--- src/rtl/onewire_pkg.sv ---
// Shared 1-Wire definitions: slave sequencer states and default protocol timings in
// microseconds. The reset checker uses the same timings.
package onewire_pkg;

  typedef enum logic [2:0] {
    IDLE,
    WAIT_REL,
    DELAY,
    DRIVE,
    RECOVER
  } ow_state_e;

  localparam int unsigned OW_RESET_US    = 480;
  localparam int unsigned OW_DELAY_US    = 30;
  localparam int unsigned OW_PRESENCE_US = 120;
  localparam int unsigned OW_RECOVER_US  = 240;
  localparam int unsigned OW_RELEASE_US  = 960;

  function automatic int unsigned max4(input int unsigned a, input int unsigned b,
                                       input int unsigned c, input int unsigned d);
    int unsigned m;
    m = a;
    if (b > m) m = b;
    if (c > m) m = c;
    if (d > m) m = d;
    return m;
  endfunction

endpackage

--- src/rtl/ow_cycle_timer.sv ---
// Loadable down-counter. It saturates at zero and never wraps. A load takes priority
// over counting.
module ow_cycle_timer #(
  parameter int unsigned W = 8
) (
  input  logic         clk,
  input  logic         rst,
  input  logic         load,
  input  logic [W-1:0] load_val,
  output logic         zero
);

  logic [W-1:0] count_q, count_d;

  always_comb begin
    count_d = count_q;
    if (load)
      count_d = load_val;
    else if (count_q != '0)
      count_d = count_q - W'(1);
  end

  // NOTE: sequential state uses non-blocking assignments only; combinational next-state
  // logic stays in always_comb with blocking assignments.
  always_ff @(posedge clk) begin
    if (rst) count_q <= '0;
    else     count_q <= count_d;
  end

  assign zero = (count_q == '0);

endmodule

--- src/rtl/onewire_presence_gen.sv ---
// 1-Wire presence-pulse generator that answers the reset checker's reset_found edge.
// The optional WAIT_REL timeout is enabled by defining ONEWIRE_REL_TIMEOUT_EN.
module onewire_presence_gen
  import onewire_pkg::*;
#(
  parameter int unsigned DELAY_CYC       = OW_DELAY_US,
  parameter int unsigned PULSE_CYC       = OW_PRESENCE_US,
  parameter int unsigned RECOVER_MAX_CYC = OW_RECOVER_US,
  parameter int unsigned RELEASE_MAX_CYC = OW_RELEASE_US
) (
  input  logic clk,
  input  logic rst,
  input  logic reset_found,
  input  logic bus_in,
  output logic bus_drive_low,
  output logic busy,
  output logic presence_done,
  output logic bus_fault
);

  localparam int unsigned CNT_W =
    $clog2(max4(DELAY_CYC, PULSE_CYC, RECOVER_MAX_CYC, RELEASE_MAX_CYC)) + 1;

  ow_state_e  state_q, state_d;
  logic       found_prev_q;
  logic       drive_q, drive_d;
  logic       busy_q, busy_d;
  logic       done_q, done_d;
  logic       fault_q, fault_d;
  logic       tmr_load;
  logic [CNT_W-1:0] tmr_val;
  logic       tmr_zero;
  logic       trigger;

  assign trigger = reset_found && !found_prev_q;

  ow_cycle_timer #(.W(CNT_W)) u_timer (
    .clk      (clk),
    .rst      (rst),
    .load     (tmr_load),
    .load_val (tmr_val),
    .zero     (tmr_zero)
  );

  // NOTE: every variable driven here gets a default first, so no path can infer a latch.
  always_comb begin
    state_d  = state_q;
    tmr_load = 1'b0;
    tmr_val  = '0;
    done_d   = 1'b0;
    fault_d  = 1'b0;
    unique case (state_q)
      IDLE: begin
        if (trigger) begin
          state_d = WAIT_REL;
`ifdef ONEWIRE_REL_TIMEOUT_EN
          tmr_load = 1'b1;
          tmr_val  = CNT_W'(RELEASE_MAX_CYC - 1);
`endif
        end
      end
      WAIT_REL: begin
        if (bus_in) begin
          state_d  = DELAY;
          tmr_load = 1'b1;
          tmr_val  = CNT_W'(DELAY_CYC - 1);
        end
`ifdef ONEWIRE_REL_TIMEOUT_EN
        else if (tmr_zero) begin
          fault_d = 1'b1;
          state_d = IDLE;
        end
`endif
      end
      DELAY: begin
        // A low bus here means the master has started a new reset, so drop the sequence quietly.
        if (!bus_in) begin
          state_d = IDLE;
        end else if (tmr_zero) begin
          state_d  = DRIVE;
          tmr_load = 1'b1;
          tmr_val  = CNT_W'(PULSE_CYC - 1);
        end
      end
      DRIVE: begin
        if (tmr_zero) begin
          state_d  = RECOVER;
          tmr_load = 1'b1;
          tmr_val  = CNT_W'(RECOVER_MAX_CYC - 1);
        end
      end
      RECOVER: begin
        if (bus_in) begin
          done_d  = 1'b1;
          state_d = IDLE;
        end else if (tmr_zero) begin
          fault_d = 1'b1;
          state_d = IDLE;
        end
      end
      default: state_d = IDLE;
    endcase
  end

  // The outputs are registered from next-state, so each output changes on the same edge as the state.
  assign drive_d = (state_d == DRIVE);
  assign busy_d  = (state_d != IDLE);

  always_ff @(posedge clk) begin
    if (rst) begin
      state_q      <= IDLE;
      found_prev_q <= 1'b0;
      drive_q      <= 1'b0;
      busy_q       <= 1'b0;
      done_q       <= 1'b0;
      fault_q      <= 1'b0;
    end else begin
      state_q      <= state_d;
      found_prev_q <= reset_found;
      drive_q      <= drive_d;
      busy_q       <= busy_d;
      done_q       <= done_d;
      fault_q      <= fault_d;
    end
  end

  assign bus_drive_low = drive_q;
  assign busy          = busy_q;
  assign presence_done = done_q;
  assign bus_fault     = fault_q;

endmodule
--- config.mk ---
export PLATFORM = asap7
export DESIGN_NAME = onewire_presence_gen
export DESIGN_NICKNAME = d
export VERILOG_FILES = /design/src/rtl/onewire_pkg.sv /design/src/rtl/ow_cycle_timer.sv /design/src/rtl/onewire_presence_gen.sv
export SDC_FILE = /design/constraint.sdc
export NUM_CORES = 1
export LEC_CHECK = 0
export BUFFER_PORTS_ARGS = -buffer_cell BUFx2_ASAP7_75t_R
export CAP_MARGIN = 30
export CORE_MARGIN = 1
export CORE_UTILIZATION = 50
export CORNER = BC
export DETAILED_ROUTE_END_ITERATION = 12
export PLACE_DENSITY = 0.73
export SLEW_MARGIN = 40
export SYNTH_ARGS = -nofsm -noshare
export SYNTH_HDL_FRONTEND = slang
export SYNTH_SLANG_ARGS = --single-unit
--- constraint.sdc ---
# times in ps, capacitances in fF
create_clock -name clk -period 197 [get_ports clk]
set_input_delay 29.55 -clock clk [delete_from_list [all_inputs] [get_ports clk]]
set_output_delay 29.55 -clock clk [all_outputs]
set_load 1 [all_outputs]
# Word level (Yosys, flattened, before mapping)
# Index checks and enable logic that the tools add are counted.
[totals]
regBits = 19
input_bits = 4
out_inout_bits = 4
wordCells = 42
[op_classes]
n_addsub = 1
eq_ne = 5
mux = 19
n_bitwise = 1
reduce_logical = 9
[ops]
columns = ["op", "count"]
rows = [
  ["$pmux W8 S3", 1],
  ["$mux W11", 2],
  ["$mux W3", 7],
  ["$pmux W3 S5", 1],
  ["$mux W7", 2],
  ["$logic_not A11 Y1", 1],
  ["$reduce_bool A11 Y1", 1],
  ["$sub A11 B1 Y11 const B", 1],
  ["$eq A3 B2 Y1 const B", 3],
  ["$mux W8", 1],
  ["$mux W5", 1],
  ["$eq A3 B1 Y1 const B", 1],
  ["$eq A3 B3 Y1 const B", 1],
  ["$logic_not A3 Y1", 1],
  ["$mux W1", 3],
  ["$pmux W1 S3", 1],
  ["$reduce_bool A3 Y1", 1],
  ["$reduce_or A3 Y1", 1],
  ["$reduce_bool A2 Y1", 1],
  ["$reduce_or A2 Y1", 1],
  ["$logic_and A1 B1 Y1", 1],
  ["$logic_not A1 Y1", 1],
  ["$not A1 Y1", 1],
]

# Longest topological paths before layout
[depth]
word_depth = 5
depth_mapped = 6
depth_no_buf = 5

# Hierarchy
# A second synthesis with hierarchy kept.
[hier_totals]
hier_cells = 128
hier_area_um2 = 16.213
[modules_own_cells]
columns = ["mod", "instances", "cells_per_inst", "area_per_inst_um2", "seq_area_each_um2"]
rows = [
  ["ow_cycle_timer", 1, 74, 9.885, 3.208],
  ["onewire_presence_gen", 1, 54, 6.328, 2.333],
]

# Worst setup path after synthesis
# No wires, ideal clock.
[synth_path]
kind = "flip-flop to flip-flop"
startpoint = "register u_timer.count_q[0]"
endpoint = "register u_timer.count_q[9]"
setup_time_ps = 15.2
arrival_time_ps = 179.7
required_time_ps = 181.8
path_slack_ps = 2.1
stages_incl_launch_ff = 7
n_path_buf = 1
period_less_slack_ps = 194.9
cell_sequence = "DFFHQNx1 > AND4x1 > BUFx6f > AND3x2 > AND4x1 > AND3x1 > OA211x2"
[synth_via]
elab_chain_cells = 5
elab_cells_between_ends = 9
cone_classes = "add/sub: 1; mux: 5; reduce/logical: 3"
[synth_lines]
columns = ["element", "line_no", "source"]
rows = [
  ["start, declared", "ow_cycle_timer.sv:13", "logic [W-1:0] count_q, count_d;"],
  ["start signal, assigned", "ow_cycle_timer.sv:27", "else count_q <= count_d;"],
  ["branches (longest 5 deep; another with $sub A11 B1 Y11)", "-", ""],
]
# Parallel ways; which one is timed is not known. The select of a mux whose other input is x is not followed.
# A chain may end at the register's enable or synchronous reset.

# Final worst setup path
[layout_path]
startpoint = "register u_timer.count_q[3]"
endpoint = "register u_timer.count_q[9]"
# Same word-level chain as after synthesis.

==> results.toml <==
[outcome]
status = "completed"

[clock_network]
cts_tree = "done"
clock_latency_ps = 36
clk_pin_slew_ps = 28
htreeDepth = 1
cts_sinks = 19
cts_hold_buf = 0
cts_buffers = 3
ctsLongestPathBuffers = 2
post_cts_resized = 0
cts_root_buf = "BUFx2"
cts_setup_buffers = 0

[place]
hpwl_um = 164
gpl.final_weighted_congestion = 0.500
placedCellCount = 154
port_buffers = 7

[critical_path]
worstSetupEndpointType = "register"
cp_max_fo = 5
path_buf_inv = 0
cp-start-kind = "register"
cp_slowest_stage_delay_ps = 43
crit_top_cell = "AND4x1"
worstSetupPathType = "reg -> reg"
crit_family = "simple AND/OR/NAND/NOR gates"
critical_path_required_ps = 225
critPathArrivalTime_ps = 213
cp_slowest_cell = "DFFHQNx1"
crit_chain = "AND4x1 -> AND3x2 -> AND4x1 -> AND3x1 -> OA211x2"

[logic_synthesis]
synth_commonest_cells = "19 x DFFHQNx1, 10 x INVx1, 9 x AND3x1"
yosysMostFrequentCell = "DFFHQNx1"
syn_inst = 106
synthTopCellsByArea = "DFFHQNx1 39%, XNOR2x2 5.6%, AND3x1 5.5%"
async_flop_share_pct = 0
ys_types = 29
synth_fp_nets = 110
syn_avg_cell_area_um2 = 0.134
ys.flop_type = "DFFHQNx1"
synth_top_area_share_pct = 39.0
synthesis.area_um2 = 14.2
ys_seq_area_share_pct = 39.0
yosys.area.top_type = "DFFHQNx1"
ys_seq_elements = 19
yosysWarnings = 1

[drt]
drt-total-wl_um = 226
wl_per_cell_um = 1.43
ant_nets = 0
drt_first_pass_iters = 2
vias = 1000
wl_m4_um = 22
top_layer_used = "M5"
drtIter0Drc = 13
routed-wl-m3_um = 106
drc = 0
vias_per_cell = 6.33
drt-m2-wl_um = 92

[cells_and_area]
nets = 125
finalNonFillerCells = 158
post-route-util_pct = 61.6
antenna_cells = 0
drive_above_1_share_pct = 42.5
synthToLayoutAreaGrowth_pct = 17.8

[sta]
final_max_slew_viol_count = 0
rsz0062_at_grt = "no"
clock_skew_ps = 3.51
relSlewSlack_pct = 80.4
setup_viol = 0
fin_crit_ps = 185
finalSetupTns_ps = 0
hold_viol_final = 0
tightest_slew_ps = 62.6
fmaxAchievable_ghz = 5.41
post-route-period-util_pct = 93.9

[power]
power_density_nw_per_um2 = 45100
leakagePower_nw = 11.2
ir_drop_mv = 23.3

[global_route]
grt_pass1_wl_um = 385
track_usage_pct = 5.76
grt_pass1_vias = 925
grt_max_degree = 13
overflow = 0

[run]
cap_violations = 0

[floorplanning]
die_h_um = 7.33
dieArea_um2 = 53.7
design.core.area_um2 = 27.1
row_count = 19
die_w_um = 7.33
io_pins = 8
initial_utilization_pct = 52.3

[hold_path]
min_path_type = "in -> reg"
## worst register-to-register path: stages, from the launching register on
cell      delay (ps)
DFFHQNx1          43
AND4x1            38
AND3x2            29
AND4x1            31
AND3x1            20
OA211x2           19
## metrics by stage
stage               power, mW  instance area (um^2)  setup slack, ps  hold WS [ps]
global placement        0.617                  16.1             12.7          44.9
finish                  0.754                  16.7             12.0          4.75
detailed placement      0.619                  16.1             9.62          45.5
global route            0.774                  16.7             7.51          3.61
CTS                     0.756                  16.7             11.5          4.71
floorplan               0.575                  14.2             2.08          32.5
## where the power goes
part	internal (mW)	switching [mW]
sequential	0.209	0.0238
clock	0.0880	0.0512
combinational	0.220	0.161
total	0.517	0.236
## final timing paths
| path | slack [ps] | start | cells past startpoint | end |
|---|---|---|---|---|
| hold / removal | 5 | rst | 2 | u_timer.count_q[0] |
| hold reg to reg | 47 | u_timer.count_q[10] | 2 | u_timer.count_q[10] |
| setup / recovery | 12 | u_timer.count_q[3] | 5 | u_timer.count_q[9] |
| setup reg to reg | 12 | u_timer.count_q[3] | 5 | u_timer.count_q[9] |
## flip-flops by register name, summed over array words and instances (netlist names)
signal and flops:
bus_drive_low 1, bus_fault 1, busy 1, found_prev_q 1, presence_done 1, state_q 3, u_timer.count_q 11
## area by class of cell
cell class	instances	area, um^2
clock buffer	4	0.656
fill	137	10.4
tap	38	1.11
sequential	19	5.54
inverter	11	0.510
multi-input combinational	70	7.61
timing repair buffer	16	1.30
## layout by cell type (no fill, tap or decap), types with 2 or more instances in the layout
| master | netlist | layout |
|---|---|---|
| DFFHQNx1 | 19 | 19 |
| INVx1 | 10 | 10 |
| BUFx2 | 3 | 10 |
| AND3x1 | 9 | 9 |
| BUFx3 | 2 | 9 |
| NAND2x1 | 8 | 8 |
| XNOR2x2 | 5 | 5 |
| AND2x2 | 5 | 5 |
| AOI21x1 | 5 | 5 |
| OA21x2 | 4 | 4 |
| NOR2x1 | 4 | 4 |
| OA211x2 | 4 | 4 |
| AND4x1 | 3 | 3 |
| AND4x2 | 3 | 3 |
| AO21x1 | 3 | 3 |
| OR3x1 | 3 | 3 |
| AND3x2 | 2 | 2 |
| OR4x1 | 2 | 2 |
| XOR2x2 | 2 | 2 |
## routing by layer
metal  vias to the layer above  track usage (%)
M7                           -                0
M6                           0                0
M5                           0             1.89
M4                           8             1.85
M3                          48             11.0
M2                         554             13.5
M1                         390                -
## cells by family (layout without fill, tap and decap cells)
group,Yosys count,in the layout,share of synthesized area (%)
compound gates,18,18,14.7
xor+xnor,7,7,7.91
fa+ha+maj,1,1,0.924
buf+inv,17,31,7.39
flops,19,19,39.0
simple gates,44,44,30.1
Note: power is estimated with default switching activity, not from simulation.
